--- config.mk ---
export PLATFORM = asap7
export DESIGN_NAME = pulse_sequencer
export DESIGN_NICKNAME = d
export VERILOG_FILES = /design/src/rtl/pulse_sequencer_pkg.sv /design/src/rtl/pulse_sequencer_beat_counter.sv /design/src/rtl/pulse_sequencer.sv
export SDC_FILE = /design/constraint.sdc
export NUM_CORES = 1
export LEC_CHECK = 0
export BUFFER_PORTS_ARGS = -buffer_cell BUFx2_ASAP7_75t_R
export CAP_MARGIN = 15
export CORE_UTILIZATION = 45
export CORNER = TC
export CTS_BUF_LIST = BUFx8_ASAP7_75t_R BUFx16f_ASAP7_75t_R
export DETAILED_ROUTE_END_ITERATION = 6
export GPL_ROUTABILITY_DRIVEN = 0
export PLACE_DENSITY = 0.69
export SLEW_MARGIN = 0
export SYNTH_ARGS = -nofsm -noshare
export SYNTH_HDL_FRONTEND = slang
export SYNTH_SLANG_ARGS = --single-unit
--- constraint.sdc ---
# times in ps, capacitances in fF
create_clock -name clk -period 380 [get_ports clk]
set_clock_uncertainty 15 [all_clocks]
set_input_delay 38 -clock clk [delete_from_list [all_inputs] [get_ports clk]]
set_output_delay 38 -clock clk [all_outputs]
set_load 5 [all_outputs]
--- src/rtl/pulse_sequencer_pkg.sv ---
// Shared state encoding, default geometry and beat constants for pulse_sequencer.
// ST_STEP exists only when PULSE_SEQ_SINGLE_STEP_EN is defined.
package pulse_sequencer_pkg;

  localparam int DEF_WORD_LENGTH = 20;
  localparam int DEF_INSTR_BITS  = 2;
  localparam int SCAN1           = 0;

  typedef enum logic [1:0] {
    ST_IDLE    = 2'd0,
    ST_RUN     = 2'd1,
`ifdef PULSE_SEQ_SINGLE_STEP_EN
    ST_STEP    = 2'd2,
`endif
    ST_HALTING = 2'd3
  } seq_state_e;

  // ACTION beat index: the last beat of an instruction (ps all-ones).
  function automatic int action_beat(input int instr_bits);
    return (1 << instr_bits) - 1;
  endfunction

endpackage

--- src/rtl/pulse_sequencer_beat_counter.sv ---
// beat_counter: digit position within a beat and beat index within an instruction.
// Next-state values are exported so the owner can register decoded outputs alongside.
module beat_counter
  import pulse_sequencer_pkg::*;
#(
  parameter int WORD_LENGTH = DEF_WORD_LENGTH,
  parameter int INSTR_BITS  = DEF_INSTR_BITS
) (
  input  logic                           clk,
  input  logic                           rst_n,
  input  logic                           en_i,
  input  logic                           clr_i,
  output logic [$clog2(WORD_LENGTH)-1:0] digit_o,
  output logic [$clog2(WORD_LENGTH)-1:0] digit_nxt_o,
  output logic [INSTR_BITS-1:0]          ps_o,
  output logic [INSTR_BITS-1:0]          ps_nxt_o,
  output logic                           boundary_o
);

  localparam int DW = $clog2(WORD_LENGTH);
  localparam logic [DW-1:0] DIGIT_LAST = DW'(WORD_LENGTH - 1);

  logic [DW-1:0]         digit_q, digit_d;
  logic [INSTR_BITS-1:0] ps_q, ps_d;

  always_comb begin
    digit_d = digit_q;
    ps_d    = ps_q;
    if (clr_i) begin
      digit_d = '0;
      ps_d    = '0;
    end else if (en_i) begin
      if (digit_q == DIGIT_LAST) begin
        digit_d = '0;
        ps_d    = ps_q + 1'b1;
      end else begin
        digit_d = digit_q + 1'b1;
      end
    end
  end

  always_ff @(posedge clk or negedge rst_n) begin
    if (!rst_n) begin
      digit_q <= '0;
      ps_q    <= '0;
    end else begin
      digit_q <= digit_d;
      ps_q    <= ps_d;
    end
  end

  assign digit_o     = digit_q;
  assign ps_o        = ps_q;
  assign digit_nxt_o = digit_d;
  assign ps_nxt_o    = ps_d;
  assign boundary_o  = (ps_q == '1) && (digit_q == DIGIT_LAST);

endmodule

--- src/rtl/pulse_sequencer.sv ---
// pulse_sequencer: beat/digit timing initiator for the test unit; every output is a flop.
// Single-step mode is built only with PULSE_SEQ_SINGLE_STEP_EN defined.
module pulse_sequencer
  import pulse_sequencer_pkg::*;
#(
  parameter int WORD_LENGTH = DEF_WORD_LENGTH,
  parameter int INSTR_BITS  = DEF_INSTR_BITS
) (
  input  logic                           clk,
  input  logic                           rst_n,
  input  logic                           run,
  input  logic                           step,
  input  logic                           stop,
  output logic [INSTR_BITS-1:0]          ps,
  output logic [$clog2(WORD_LENGTH)-1:0] digit,
  output logic                           action_trigger,
  output logic                           para_s1,
  output logic                           running
);

  // state   | meaning
  // IDLE    | outputs at zero, waiting for run (or a step press)
  // RUN     | free-running instruction cycles until stop or run drop
  // STEP    | exactly one instruction cycle, run/stop ignored
  // HALTING | finishing the current instruction, then IDLE

  localparam int DW = $clog2(WORD_LENGTH);
  localparam logic [INSTR_BITS-1:0] PS_SCAN1  = INSTR_BITS'(SCAN1);
  localparam logic [INSTR_BITS-1:0] PS_ACTION = INSTR_BITS'(action_beat(INSTR_BITS));

  seq_state_e            state_q, state_d;
  logic                  running_q, running_d;
  logic                  para_s1_q, para_s1_d;
  logic                  action_q, action_d;
  logic                  cnt_en, cnt_clr, boundary;
  logic [DW-1:0]         digit_cur, digit_nxt;
  logic [INSTR_BITS-1:0] ps_cur, ps_nxt;

`ifdef PULSE_SEQ_SINGLE_STEP_EN
  logic step_q, step_edge;

  // Resets to "pressed" so a key held through reset is not taken as a new press.
  always_ff @(posedge clk or negedge rst_n) begin
    if (!rst_n) step_q <= 1'b1;
    else        step_q <= step;
  end

  assign step_edge = step & ~step_q;
`else
  logic unused_step;
  assign unused_step = step;
`endif

  always_comb begin
    state_d = state_q;
    case (state_q)
      ST_IDLE: begin
        if (run) state_d = ST_RUN;
`ifdef PULSE_SEQ_SINGLE_STEP_EN
        else if (step_edge) state_d = ST_STEP;
`endif
      end
      // A halt request seen on the boundary cycle must not start another instruction.
      ST_RUN: begin
        if (stop || !run) state_d = boundary ? ST_IDLE : ST_HALTING;
      end
      ST_HALTING: begin
        if (boundary) state_d = ST_IDLE;
      end
`ifdef PULSE_SEQ_SINGLE_STEP_EN
      ST_STEP: begin
        if (boundary) state_d = ST_IDLE;
      end
`endif
      default: state_d = ST_IDLE;
    endcase
  end

  assign cnt_en  = (state_q != ST_IDLE);
  assign cnt_clr = (state_d == ST_IDLE);

  beat_counter #(
    .WORD_LENGTH (WORD_LENGTH),
    .INSTR_BITS  (INSTR_BITS)
  ) u_beat_counter (
    .clk         (clk),
    .rst_n       (rst_n),
    .en_i        (cnt_en),
    .clr_i       (cnt_clr),
    .digit_o     (digit_cur),
    .digit_nxt_o (digit_nxt),
    .ps_o        (ps_cur),
    .ps_nxt_o    (ps_nxt),
    .boundary_o  (boundary)
  );

  assign running_d = (state_d != ST_IDLE);
  assign para_s1_d = running_d && (ps_nxt == PS_SCAN1);
  assign action_d  = running_d && (ps_nxt == PS_ACTION) && (digit_nxt == '0);

  always_ff @(posedge clk or negedge rst_n) begin
    if (!rst_n) begin
      state_q   <= ST_IDLE;
      running_q <= 1'b0;
      para_s1_q <= 1'b0;
      action_q  <= 1'b0;
    end else begin
      state_q   <= state_d;
      running_q <= running_d;
      para_s1_q <= para_s1_d;
      action_q  <= action_d;
    end
  end

  assign ps             = ps_cur;
  assign digit          = digit_cur;
  assign running        = running_q;
  assign para_s1        = para_s1_q;
  assign action_trigger = action_q;

endmodule

Word-level counts from Yosys, hierarchy flattened. Cells that the tools add are included.

Add/subtract/negate cells: 2. Reductions and logical operators: 12. Eq/ne operators: 5. Multiplexer cells: 11.

Operators with widths (number): 2-to-1 mux 5 bit (3); 2-to-1 mux 2 bit (7); == test 2 bit, second input constant (3); logical NOT 2 bit (3); case mux 2 bit (3 select lines) (1); adder 5 x 1 -> 5 bit, second input constant (1); == test 5 bit, second input constant (1); logical NOT 5 bit (1); logical AND 1 bit (4); nonzero test 2 bit (2); adder 2 x 1 -> 2 bit, second input constant (1); == test 2 x 1 -> 1 bit, second input constant (1); logical NOT 1 bit (1); logical OR 1 bit (1).

Bits of input ports: 5. Bits in registers: 12. Logic and storage cells: 36.

Logic depth before layout (Yosys ltp). Gate-level depths: netlist of run 1.

Depth in word-level cells: 10. Gate-level depth with buffers: 5. Depth with buffers taken out: 4.

Cells and area by module. Synthesis of run 1 repeated with hierarchy kept, for this count alone.

Cell total of the unflattened synthesis: 65. Area total of the unflattened synthesis: 8.981 um2.

Modules (own cells, without submodules): beat_counter (area an instance 5.803 um2, instances 1, seq. area each 2.654 um2, cells an instance 43); pulse_sequencer (area an instance 3.178 um2, instances 1, seq. area each 1.516 um2, cells an instance 22).

Worst setup path after synthesis of run 1. OpenSTA, ideal clock, no wires.

Kind: reg2reg. Start point: reg u_beat_counter.digit_q[1] (netlist: u_beat_counter.digit_o[1]). End point: reg action_q (netlist: action_trigger). Clock period less this slack: 253.4 ps. Path slack: 126.6 ps. Stages on the path, launching flop included: 5. Arrival: 215.8 ps. Path buffers: 0. Path through: DFFASRHQNx1 -> AOI211x1 -> AND4x2 -> XNOR2x1 -> AND4x2.

Word-level cells in the longest chain between the ends: 10.

Ends and longest elaborated chain: from (decl) (RTL line pulse_sequencer_beat_counter.sv:23) `logic [DW-1:0] digit_q, digit_d;`; from (signal assigned) (RTL line pulse_sequencer_beat_counter.sv:47) `digit_q <= digit_d;`; == test 5 bit (RTL line pulse_sequencer_beat_counter.sv:33, pulse_sequencer_beat_counter.sv:56); logical AND 1 bit (RTL line pulse_sequencer_beat_counter.sv:56) `assign boundary_o = (ps_q == '1) && (digit_q == DIGIT_LAST);`; 2-to-1 mux 2 bit (2 in a row) (RTL line pulse_sequencer.sv:65) `if (stop || !run) state_d = boundary ? ST_IDLE : ST_HALTING;`; case mux 2 bit (3 select lines) (RTL line pulse_sequencer.sv:56) `case (state_q)`; logical NOT 2 bit (RTL line pulse_sequencer.sv:80) `assign cnt_clr = (state_d == ST_IDLE);`; 2-to-1 mux 2 bit (RTL line pulse_sequencer_beat_counter.sv:29) `if (clr_i) begin`; == test 2 bit (RTL line pulse_sequencer.sv:99) `assign action_d = running_d && (ps_nxt == PS_ACTION) && (digit_nxt == '0);`; logical AND 1 bit (RTL line pulse_sequencer.sv:99); logical AND 1 bit (*) (RTL line pulse_sequencer.sv:99); via action_d (RTL line pulse_sequencer.sv:34) `logic action_q, action_d;`; to (signal assigned) (RTL line pulse_sequencer.sv:111) `action_q <= action_d;`; to (decl) (RTL line pulse_sequencer.sv:34).

The timed path passes the listed nets; every way through them passes the cells marked *.

Worst setup path after layout of run 1.
Start point: reg state_q[0]. End point: reg action_q (netlist: action_trigger).

Word-level cells in the longest chain between the ends: 7.

Ends and longest elaborated chain: from (decl) (RTL line pulse_sequencer.sv:31) `seq_state_e state_q, state_d;`; from (signal assigned) (RTL line pulse_sequencer.sv:108) `state_q <= state_d;`; == test 2 bit, or another cell as far along (RTL line pulse_sequencer.sv:56); case mux 2 bit (3 select lines) (RTL line pulse_sequencer.sv:56); logical NOT 2 bit (RTL line pulse_sequencer.sv:80); 2-to-1 mux 2 bit (RTL line pulse_sequencer_beat_counter.sv:29); == test 2 bit (RTL line pulse_sequencer.sv:99); logical AND 1 bit (RTL line pulse_sequencer.sv:99); logical AND 1 bit (*) (RTL line pulse_sequencer.sv:99); via action_d (RTL line pulse_sequencer.sv:34).

Marked as above.

==> impl_metrics.env, run 1 <==
export IMPL_synth_avg_cell_area_sq_um=0.1430
export IMPL_final_fill_count=116
export IMPL_die_area_sq_um=43.73
export IMPL_ys_ff_latch=11
export IMPL_arrival_ps=285
export IMPL_most_frequent_cell_after_synthesis="DFFASRHQNx1_ASAP7_75t_R"
export IMPL_wl_per_cell_microns=1.282
export IMPL_syn2layout_area_growth_pct=27.09
export IMPL_power_density_nw_per_um2=5395
export IMPL_worst_r2r_path_depth=4
export IMPL_drc=0
export IMPL_cts_repair_timing_setup_buffer_count=0
export IMPL_cts_path_max_buffers=2
export IMPL_fin_nets=98
export IMPL_p_seq_share_pct=36.4
export IMPL_iteration_count_of_the_initial_detailed_routing_pass=2
export IMPL_clock_tree_htree_level_count=1
export IMPL_grt_pass1_vias=672
export IMPL_post_route_worst_setup_slack_ps=105.5
export IMPL_cellInternalPower_uw=51.71
export IMPL_startpoint="state_q[0]$_DFF_PN0_"
export IMPL_post_synth_inst_count=67
export IMPL_n_antenna_cell=0
export IMPL_rsz0062_at_grt="no"
export IMPL_max_stage_delay_ps=86
export IMPL_clock_root_buffer="BUFx8_ASAP7_75t_R"
export IMPL_hold_violations=0
export IMPL_dp_final_hpwl_microns=118.4
export IMPL_report_final_setup_viol=0
export IMPL_worst_hold_path_type="input port to flop"
export IMPL_endpoint_required_time_on_the_critical_path_ps=390
export IMPL_synthArstFlopShare_pct=100.0
export IMPL_outcome="finished, final reports clean"
export IMPL_worst_slew_margin_rel_pct=76.17
export IMPL_tritoncts="built"
export IMPL_drt_vias_per_instance=5.403
export IMPL_r2r_start="state_q[0]$_DFF_PN0_"
export IMPL_grt_first_pass_wirelength_microns=272
export IMPL_core_area_sq_um=19.60
export IMPL_grt_use_total_pct=5.183
export IMPL_combPwrFrac_pct=3.6
export IMPL_tritoncts_num_buffers=3
export IMPL_p_switching_uw=13.96
export IMPL_initial_core_util_pct=48.88
export IMPL_timing_critical_path_mode_cell="AND4x2_ASAP7_75t_R"
export IMPL_critical_path_cell_chain="AOI211x1, AND4x2, XNOR2x1, AND4x2"
export IMPL_die_height_microns=6.613
export IMPL_yosysWarnings=1
export IMPL_row_count=16
export IMPL_utilization_pct=62.13
export IMPL_netlist_top_cells_count="DFFASRHQNx1_ASAP7_75t_R, INVx1_ASAP7_75t_R, AND2x2_ASAP7_75t_R"
export IMPL_synth_top_flop_cell="DFFASRHQNx1_ASAP7_75t_R"
export IMPL_chipWidth_microns=6.613
export IMPL_period_share_pct=72.23
export IMPL_p_total_uw=65.68
export IMPL_worstSetupPathType="flop to flop"
export IMPL_dp_slack_ps=104.8
export IMPL_worst_setup_path_start_kind="flop"
export IMPL_critPathSlowestCell="DFFASRHQNx1_ASAP7_75t_R"
export IMPL_fin_crit_ps=274.5
export IMPL_synth_top_cell_by_area="DFFASRHQNx1_ASAP7_75t_R"
export IMPL_worstSkewPairLatency_ps=42
export IMPL_clkPwrFrac_pct=60.1
export IMPL_worstPathMaxFanout=7
export IMPL_port_buffer_count=13
export IMPL_power_leakage_uw=0.01072
export IMPL_path_clk_slew_ps=11
export IMPL_setup_worst_path_end="action_trigger$_DFF_PN0_"
export IMPL_drtAntennaViolNets=0
export IMPL_setup_worst_path_end_class="flop"
export IMPL_ir_worst_vdd_uv=2095
export IMPL_r2r_setup_slack_ps=106
export IMPL_switching_fraction_of_total_power_pct=21.26
export IMPL_maxClockFrequency_mhz=3643
export IMPL_synth_distinct_cells=25
export IMPL_clock_sink_count=11
export IMPL_vias=670
export IMPL_synth_top_cells_by_area="DFFASRHQNx1_ASAP7_75t_R, AND2x2_ASAP7_75t_R, XNOR2x2_ASAP7_75t_R"
export IMPL_grt_max_degree=12
export IMPL_slew_violations=0
export IMPL_io_pins=15
export IMPL_synth_seq_area_share_pct=43.53
export IMPL_netlist_area_leader_share_pct=43.53
export IMPL_reg2reg_to="action_trigger$_DFF_PN0_"
export IMPL_cap_viol_max_count=0
export IMPL_drive_above_1_share_pct=38.04
export IMPL_detail_route_wirelength_microns=159
export IMPL_holdWs_ps=6.019
export IMPL_grt_overflow_total=0
export IMPL_drt_iter0_drc=11
export IMPL_mappedNetlistArea_sq_um=9.579
export IMPL_worst_slew_pin_slew_ps=76.24
export IMPL_final_setup_tns_ps=0
==> area by class of cell <==
cell class | instances | area, sq um | area share [%]
repair buffers | 15 | 1.094 | 8.982
clock buffers | 3 | 0.5249 | 4.311
multi-input cells | 41 | 4.476 | 36.77
well taps | 32 | 0.9331 | 7.665
clock inverters | 1 | 0.04374 | 0.3593
inverters | 10 | 0.4520 | 3.713
tie cells | 11 | 0.4811 | 3.952
flip-flops and latches | 11 | 4.170 | 34.25
==> critical path, delay by kind of cell, from the launching register on <==
family | cells | cell delay (ps)
simple gates | 2 | 86
flops | 1 | 86
compound gates | 1 | 44
xor+xnor | 1 | 25
==> flip-flops by register name, summed over array words and instances, names as in the netlist <==
signal and count:
action_trigger 1, para_s1 1, state_q 2, u_beat_counter.digit_o 5, u_beat_counter.ps_o 2
==> cells by family after synthesis <==
group | count (synthesis) | share of synthesized area [%]
AND/OR/NAND/NOR | 26 | 26.18
other | 1 | 0.4566
XOR/XNOR | 4 | 6.849
flip-flops | 11 | 43.53
AO/OA/AOI/OAI | 11 | 13.70
buffers and inverters | 14 | 9.285
==> placed cells by master, fill, tap and decap left out <==
master / synthesis / routed
AND2x2_ASAP7_75t_R: 7 / 7
AND3x1_ASAP7_75t_R: 5 / 5
AND4x1_ASAP7_75t_R: 2 / 2
AND4x2_ASAP7_75t_R: 2 / 2
AND5x1_ASAP7_75t_R: 2 / 2
AO211x2_ASAP7_75t_R: 1 / 1
AO21x1_ASAP7_75t_R: 4 / 4
AO32x1_ASAP7_75t_R: 1 / 1
AOI211x1_ASAP7_75t_R: 1 / 1
BUFx2_ASAP7_75t_R: 2 / 15
BUFx8_ASAP7_75t_R: 0 / 3
DFFASRHQNx1_ASAP7_75t_R: 11 / 11
INVx1_ASAP7_75t_R: 9 / 10
INVx2_ASAP7_75t_R: 1 / 1
NAND2x1_ASAP7_75t_R: 2 / 2
NOR2x1_ASAP7_75t_R: 3 / 3
NOR3x1_ASAP7_75t_R: 1 / 1
OA211x2_ASAP7_75t_R: 1 / 1
OA21x2_ASAP7_75t_R: 2 / 2
OAI21x1_ASAP7_75t_R: 1 / 1
OR3x1_ASAP7_75t_R: 1 / 1
OR4x1_ASAP7_75t_R: 1 / 1
TIEHIx1_ASAP7_75t_R: 1 / 11
XNOR2x1_ASAP7_75t_R: 1 / 1
XNOR2x2_ASAP7_75t_R: 3 / 3
==> worst min-delay path by stage <==
stage,from,endpoint,slack [ps],cells after the start
after floorplan,rst_n,action_trigger$_DFF_PN0_,2,0
after global placement,rst_n,u_beat_counter.digit_o[0]$_DFF_PN0_,27,1
after detailed placement,rst_n,u_beat_counter.digit_o[0]$_DFF_PN0_,27,1
after CTS,stop,state_q[1]$_DFF_PN0_,6,2
after global routing,stop,state_q[1]$_DFF_PN0_,6,2
final,stop,state_q[1]$_DFF_PN0_,6,2
==> power groups by stage <==
stage	logic [uW]	registers [uW]	clock network, uW
final	2.35	23.9	39.5
after global routing	2.57	23.9	41.7
after CTS	2.34	23.9	39.8
after detailed placement	1.99	24.3	0
after global placement	1.97	24.3	0
after floorplan	0.773	24.4	0
==> metrics by stage <==
step | area (sq um) | std cells
2_1_floorplan | 10.02 | 77
3_3_place_gp | 11.46 | 118
3_5_place_dp | 11.46 | 118
4_1_cts | 12.17 | 124
5_1_grt | 12.17 | 124
6_report | 12.17 | 124
==> what timing repair did <==
| action | 4_1_cts | 5_1_grt |
|---|---|---|
| endpoints found under the hold margin | 11 | 0 |
| hold buffers | 2 | 0 |
| gates resized for setup | 0 | 0 |
==> per-layer routing <==
metal  wire, microns  up-vias  GRT usage, %
M7                 0        -             0
M3                78       50         9.805
M1                 -      261             -
M5                 7        0         2.711
M6                 0        0             0
M4                19       11         2.941
M2                54      348         10.15
(Power assumes the default switching activity.)
==> run 2: changes to the inputs <==
==> constraint.sdc (replaced) <==
# times in ps, capacitances in fF
create_clock -name clk -period 274 [get_ports clk]
set_clock_uncertainty 15 [all_clocks]
set_input_delay 27.4 -clock clk [delete_from_list [all_inputs] [get_ports clk]]
set_output_delay 27.4 -clock clk [all_outputs]
set_load 5 [all_outputs]
==> run 2 against run 1 <==
  * Maximum frequency is 8.2% higher
  * Via count increased by 0.90%
  * Largest cell class unchanged
  * Setup slack lost 85 ps
  * Register-to-register slack worse by 85 ps
  * Wire length decreased by 1.3%
  * Count of clock-buffer cells in the layout stayed put
  * Combinational power grew 47%
  * Global-route usage fell by 0.070 points
  * Sequential cell count did not move
  * Hold slack got worse by 3.6 ps
==> impl_metrics.env, run 2 (synthesized netlist as in run 1, its figures left out) <==
export IMPL_setup_worst_path_end_class="flop"
export IMPL_dp_final_hpwl_microns=119.2
export IMPL_timing_critical_path_mode_cell="AND4x2_ASAP7_75t_R"
export IMPL_worst_slew_margin_rel_pct=77.57
export IMPL_detail_route_wirelength_microns=157
export IMPL_fin_nets=104
export IMPL_slew_violations=0
export IMPL_cellInternalPower_uw=71.89
export IMPL_die_area_sq_um=43.73
export IMPL_arrival_ps=263
export IMPL_grt_overflow_total=0
export IMPL_power_density_nw_per_um2=7191
export IMPL_row_count=16
export IMPL_maxClockFrequency_mhz=3943
export IMPL_hold_path_depth=3
export IMPL_switching_fraction_of_total_power_pct=21.17
export IMPL_placed_cells=123
export IMPL_final_setup_tns_ps=0
export IMPL_clock_root_buffer="BUFx8_ASAP7_75t_R"
export IMPL_chipWidth_microns=6.613
export IMPL_grt_use_total_pct=5.113
export IMPL_hold_violations=0
export IMPL_power_leakage_uw=0.01179
export IMPL_max_stage_delay_ps=78
export IMPL_m4RoutedLength_microns=16
export IMPL_p_seq_share_pct=36.3
export IMPL_worstPathMaxFanout=5
export IMPL_combPwrFrac_pct=3.8
export IMPL_worst_hold_path_type="input port to flop"
export IMPL_layout_commonest_cell="BUFx2_ASAP7_75t_R"
export IMPL_vias=676
export IMPL_fin_cells=130
export IMPL_utilization_pct=64.73
export IMPL_critical_path_cell_chain="AOI211x1, AND4x2, XNOR2x1, AND4x2"
export IMPL_holdWs_ps=2.393
export IMPL_grt_pass1_vias=680
export IMPL_drive_above_1_share_pct=41.84
export IMPL_final_fill_count=111
export IMPL_path_clk_slew_ps=12
export IMPL_period_share_pct=92.57
export IMPL_ir_worst_vdd_uv=2675
export IMPL_drt_iter0_drc=3
export IMPL_wl_per_cell_microns=1.208
export IMPL_detailed_routing_wirelength_on_m2_microns=56
export IMPL_core_area_sq_um=19.60
export IMPL_tritoncts="built"
export IMPL_iteration_count_of_the_initial_detailed_routing_pass=2
export IMPL_placed_area_sq_um=11.90
export IMPL_n_antenna_cell=0
export IMPL_largest_reg_flops=5
export IMPL_worst_slew_pin_slew_ps=71.76
export IMPL_cts_path_max_buffers=2
export IMPL_tritoncts_num_buffers=3
export IMPL_most_common_layout_cells="BUFx2_ASAP7_75t_R, DFFASRHQNx1_ASAP7_75t_R, TIEHIx1_ASAP7_75t_R, INVx1_ASAP7_75t_R, AND2x2_ASAP7_75t_R"
export IMPL_drt_vias_per_instance=5.200
export IMPL_io_pins=15
export IMPL_grt_first_pass_wirelength_microns=272
export IMPL_syn2layout_area_growth_pct=32.42
export IMPL_fin_crit_ps=253.6
export IMPL_clkPwrFrac_pct=59.9
export IMPL_drc=0
export IMPL_initial_core_util_pct=48.88
export IMPL_endpoint_required_time_on_the_critical_path_ps=283
export IMPL_wl_m3_microns=77
export IMPL_rsz0062_at_grt="no"
export IMPL_fin_area_sq_um=12.68
export IMPL_drtAntennaViolNets=0
export IMPL_clock_tree_htree_level_count=1
export IMPL_cts_repair_timing_setup_buffer_count=0
export IMPL_port_buffer_count=13
export IMPL_worstSkewPairLatency_ps=42
export IMPL_highest_layer="M5"
export IMPL_p_switching_uw=19.31
export IMPL_outcome="finished, final reports clean"
export IMPL_clock_sink_count=11
export IMPL_worst_setup_path_start_kind="flop"
export IMPL_worst_r2r_path_depth=4
export IMPL_report_final_setup_viol=0
export IMPL_die_height_microns=6.613
export IMPL_worstSetupPathType="flop to flop"
export IMPL_cap_viol_max_count=0
export IMPL_critPathSlowestCell="DFFASRHQNx1_ASAP7_75t_R"
export IMPL_grt_max_degree=12
-- run 2: cell type report --
cell class / count / area, sq um / share of cell area [%]
inverters: 10 / 0.4520 / 3.563
repair buffers: 21 / 1.604 / 12.64
well taps: 32 / 0.9331 / 7.356
multi-input cells: 41 / 4.476 / 35.29
flip-flops and latches: 11 / 4.170 / 32.87
tie cells: 11 / 0.4811 / 3.793
clock buffers: 3 / 0.5249 / 4.138
clock inverters: 1 / 0.04374 / 0.3448
-- run 2: repair_timing --
item | in CTS | in global routing
hold buffers | 3 | 0
hold endpoints to repair | 12 | 0
resized for setup | 0 | 0
-- run 2: path summary, 6_finish.rpt --
path | startpoint | to | slack (ps)
setup / recovery | u_beat_counter.digit_o[1]$_DFF_PN0_ | action_trigger$_DFF_PN0_ | 20
hold / removal | run | state_q[1]$_DFF_PN0_ | 2
setup reg to reg | u_beat_counter.digit_o[1]$_DFF_PN0_ | action_trigger$_DFF_PN0_ | 20
hold reg to reg | u_beat_counter.ps_o[0]$_DFF_PN0_ | action_trigger$_DFF_PN0_ | 67
max in group asynchronous | rst_n | para_s1$_DFF_PN0_ | 229
min in group asynchronous | rst_n | u_beat_counter.digit_o[0]$_DFF_PN0_ | 2
-- run 2: routing by layer --
layer / GRT usage, % / up-vias
M1: - / 273
M2: 9.698 / 359
M3: 10.03 / 33
M4: 3.039 / 11
M5: 2.410 / 0
M6: 0 / 0
M7: 0 / -
-- run 2: power by group through the flow --
stage	combinational (uW)	sequential (uW)	clock [uW]
6_report	3.45	33.1	54.6
5_1_grt	3.74	33.1	56.2
4_1_cts	3.44	33.1	55.0
3_5_place_dp	2.74	33.8	0
3_3_place_gp	2.72	33.8	0
2_1_floorplan	1.07	33.8	0
-- run 2: through the flow --
stage               setup WS, ps  total power, uW
global placement           22.22            36.47
CTS                        20.91            91.56
floorplan                  20.61            34.84
finish                     20.36            91.21
detailed placement         19.98            36.50
global route               12.45            93.06
-- run 2: critical path, delay by kind of cell (launching register included) --
family           cells  cell delay [ps]
AND/OR/NAND/NOR      2               83
flip-flops           1               78
AO/OA/AOI/OAI        1               33
XOR/XNOR             1               26
==> run 3: changes to the inputs <==
--- a/config.mk
+++ b/config.mk
@@ -13,6 +13,7 @@
 export DETAILED_ROUTE_END_ITERATION = 6
 export GPL_ROUTABILITY_DRIVEN = 0
 export PLACE_DENSITY = 0.69
+export REMOVE_ABC_BUFFERS = 1
 export SLEW_MARGIN = 0
 export SYNTH_ARGS = -nofsm -noshare
 export SYNTH_HDL_FRONTEND = slang
==> run 3 against run 2 <==
  * Critical path depth unchanged
  * Sequential share of layout area down 0.45 points
  * Sequential power about the same
  * Count of clock-buffer cells in the layout unchanged
  * Wire length up 8.9%
  * Final area up 1.4%
  * Cell count up 1.5%
  * Core utilization up 0.89 points
  * Clock power about the same
  * First-iteration DRC count rose to 3.0 times the previous value
  * Maximum frequency up 4.1%
  * Non-clock buffer count up 2
==> impl_metrics.env, run 3 (synthesized netlist as in run 1, its figures left out) <==
export IMPL_worst_slew_pin_slew_ps=69.12
export IMPL_reg2reg_to="action_trigger$_DFF_PN0_"
export IMPL_iteration_count_of_the_initial_detailed_routing_pass=2
export IMPL_grt_pass1_vias=684
export IMPL_startpoint="u_beat_counter.digit_o[1]$_DFF_PN0_"
export IMPL_holdWs_ps=2.800
export IMPL_slew_violations=0
export IMPL_placed_area_sq_um=12.07
export IMPL_hold_violations=0
export IMPL_p_total_uw=91.49
export IMPL_chipWidth_microns=6.613
export IMPL_drt_iter0_drc=9
export IMPL_port_buffer_count=13
export IMPL_timing_critical_path_mode_cell="AND4x2_ASAP7_75t_R"
export IMPL_row_count=16
export IMPL_drt_vias_per_instance=5.364
export IMPL_die_area_sq_um=43.73
export IMPL_final_fill_count=110
export IMPL_report_final_setup_viol=0
export IMPL_worst_r2r_path_depth=4
export IMPL_dp_final_hpwl_microns=133.4
export IMPL_endpoint_required_time_on_the_critical_path_ps=284
export IMPL_max_stage_delay_ps=72
export IMPL_critical_path_cell_chain="AOI211x1, AND4x2, XNOR2x1, AND4x2"
export IMPL_clock_tree_htree_level_count=1
export IMPL_power_leakage_uw=0.01221
export IMPL_post_cts_sizing=0
export IMPL_most_common_layout_cells="BUFx2_ASAP7_75t_R, DFFASRHQNx1_ASAP7_75t_R, TIEHIx1_ASAP7_75t_R, INVx1_ASAP7_75t_R"
export IMPL_wl_per_cell_microns=1.295
export IMPL_period_share_pct=88.93
export IMPL_drtAntennaViolNets=0
export IMPL_largest_reg_flops=5
export IMPL_grt_max_degree=12
export IMPL_cap_viol_max_count=0
export IMPL_vias=708
export IMPL_critical_path_n_buffers_inverters=0
export IMPL_maxClockFrequency_mhz=4104
export IMPL_worstSkewPairLatency_ps=42
export IMPL_layout_commonest_cell="BUFx2_ASAP7_75t_R"
export IMPL_rsz0062_at_grt="no"
export IMPL_critical_path_top_delay_family="simple AND/OR/NAND/NOR gates"
export IMPL_fin_nets=106
export IMPL_grt_first_pass_wirelength_microns=282
export IMPL_power_density_nw_per_um2=7114
export IMPL_io_pins=15
export IMPL_path_clk_slew_ps=11
export IMPL_n_antenna_cell=0
export IMPL_fin_area_sq_um=12.86
export IMPL_initial_core_util_pct=48.88
export IMPL_critPathSlowestCell="DFFASRHQNx1_ASAP7_75t_R"
export IMPL_die_height_microns=6.613
export IMPL_worst_setup_path_start_kind="flop"
export IMPL_detail_route_wirelength_microns=171
export IMPL_drive_above_1_share_pct=43.00
export IMPL_core_area_sq_um=19.60
export IMPL_r2r_setup_slack_ps=30
export IMPL_worstSetupPathType="flop to flop"
export IMPL_tritoncts="built"
export IMPL_grt_overflow_total=0
export IMPL_drc=0
export IMPL_worst_slew_margin_rel_pct=78.40
export IMPL_utilization_pct=65.63
export IMPL_setup_worst_path_end_class="flop"
export IMPL_cts_path_max_buffers=2
export IMPL_final_setup_tns_ps=0
export IMPL_arrival_ps=253
export IMPL_clock_root_buffer="BUFx8_ASAP7_75t_R"
export IMPL_fin_crit_ps=243.7
export IMPL_ir_worst_vdd_uv=3154
export IMPL_worstPathMaxFanout=3
export IMPL_outcome="finished, final reports clean"
export IMPL_clock_sink_count=11
export IMPL_tritoncts_num_buffers=3
export IMPL_grt_use_total_pct=5.307
export IMPL_syn2layout_area_growth_pct=34.25
export IMPL_worst_hold_path_type="input port to asynchronous set/reset pin"
export IMPL_r2r_start="u_beat_counter.digit_o[1]$_DFF_PN0_"
run 3: changes by cell type in the layout (fill, tap and decap cells not counted):
cell	previous run	this run
BUFx3_ASAP7_75t_R	5	7
run 3: worst max-delay path by stage:
stage	endpoint	depth (start not counted)
after floorplan	action_trigger$_DFF_PN0_	4
after global placement	action_trigger$_DFF_PN0_	4
after detailed placement	action_trigger$_DFF_PN0_	4
after CTS	action_trigger$_DFF_PN0_	4
after global routing	action_trigger$_DFF_PN0_	4
final	action_trigger$_DFF_PN0_	4
run 3: report_power, final:
| group | total (uW) | leakage (uW) | switching [uW] | internal (uW) |
|---|---|---|---|---|
| Sequential | 33.1 | 0.00190 | 0 | 33.1 |
| Clock | 54.9 | 0.000742 | 17.2 | 37.7 |
| Combinational | 3.49 | 0.00956 | 2.37 | 1.12 |
run 3: repair_timing:
action	in CTS	in global routing
endpoints found under the setup margin	0	0
hold endpoints to repair	12	0
setup buffers	0	0
hold buffers	3	0
run 3: area by class of cell:
cell class / instances / area [sq um] / share of cell area (%)
Tie cell: 11 / 0.4811 / 3.741
Inverter: 10 / 0.4520 / 3.515
Clock inverter: 1 / 0.04374 / 0.3401
Clock buffer: 3 / 0.5249 / 4.082
Tap cell: 32 / 0.9331 / 7.256
Multi-Input combinational cell: 41 / 4.476 / 34.81
Timing Repair Buffer: 23 / 1.779 / 13.83
Sequential cell: 11 / 4.170 / 32.43
run 3: routing by layer:
layer	wire, microns	global-route usage, %	vias up	part of all wire [%]
M7	0	0	-	0
M6	0	0	0	0
M5	9	2.811	0	5.3
M4	16	1.863	15	9.4
M3	87	11.00	47	51
M2	57	10.28	369	33
M1	-	-	277	-
run 3: worst register-to-register path, stage delays in order, from the launching register on:
cell                     delay, ps
DFFASRHQNx1_ASAP7_75t_R         72
AOI211x1_ASAP7_75t_R            31
AND4x2_ASAP7_75t_R              46
XNOR2x1_ASAP7_75t_R             25
AND4x2_ASAP7_75t_R              38
run 3: per-stage QoR:
stage | setup slack [ps] | std cells
after floorplan | 12.42 | 73
after global placement | 29.97 | 125
after detailed placement | 28.91 | 125
after CTS | 30.40 | 132
after global routing | 25.23 | 132
final | 30.34 | 132
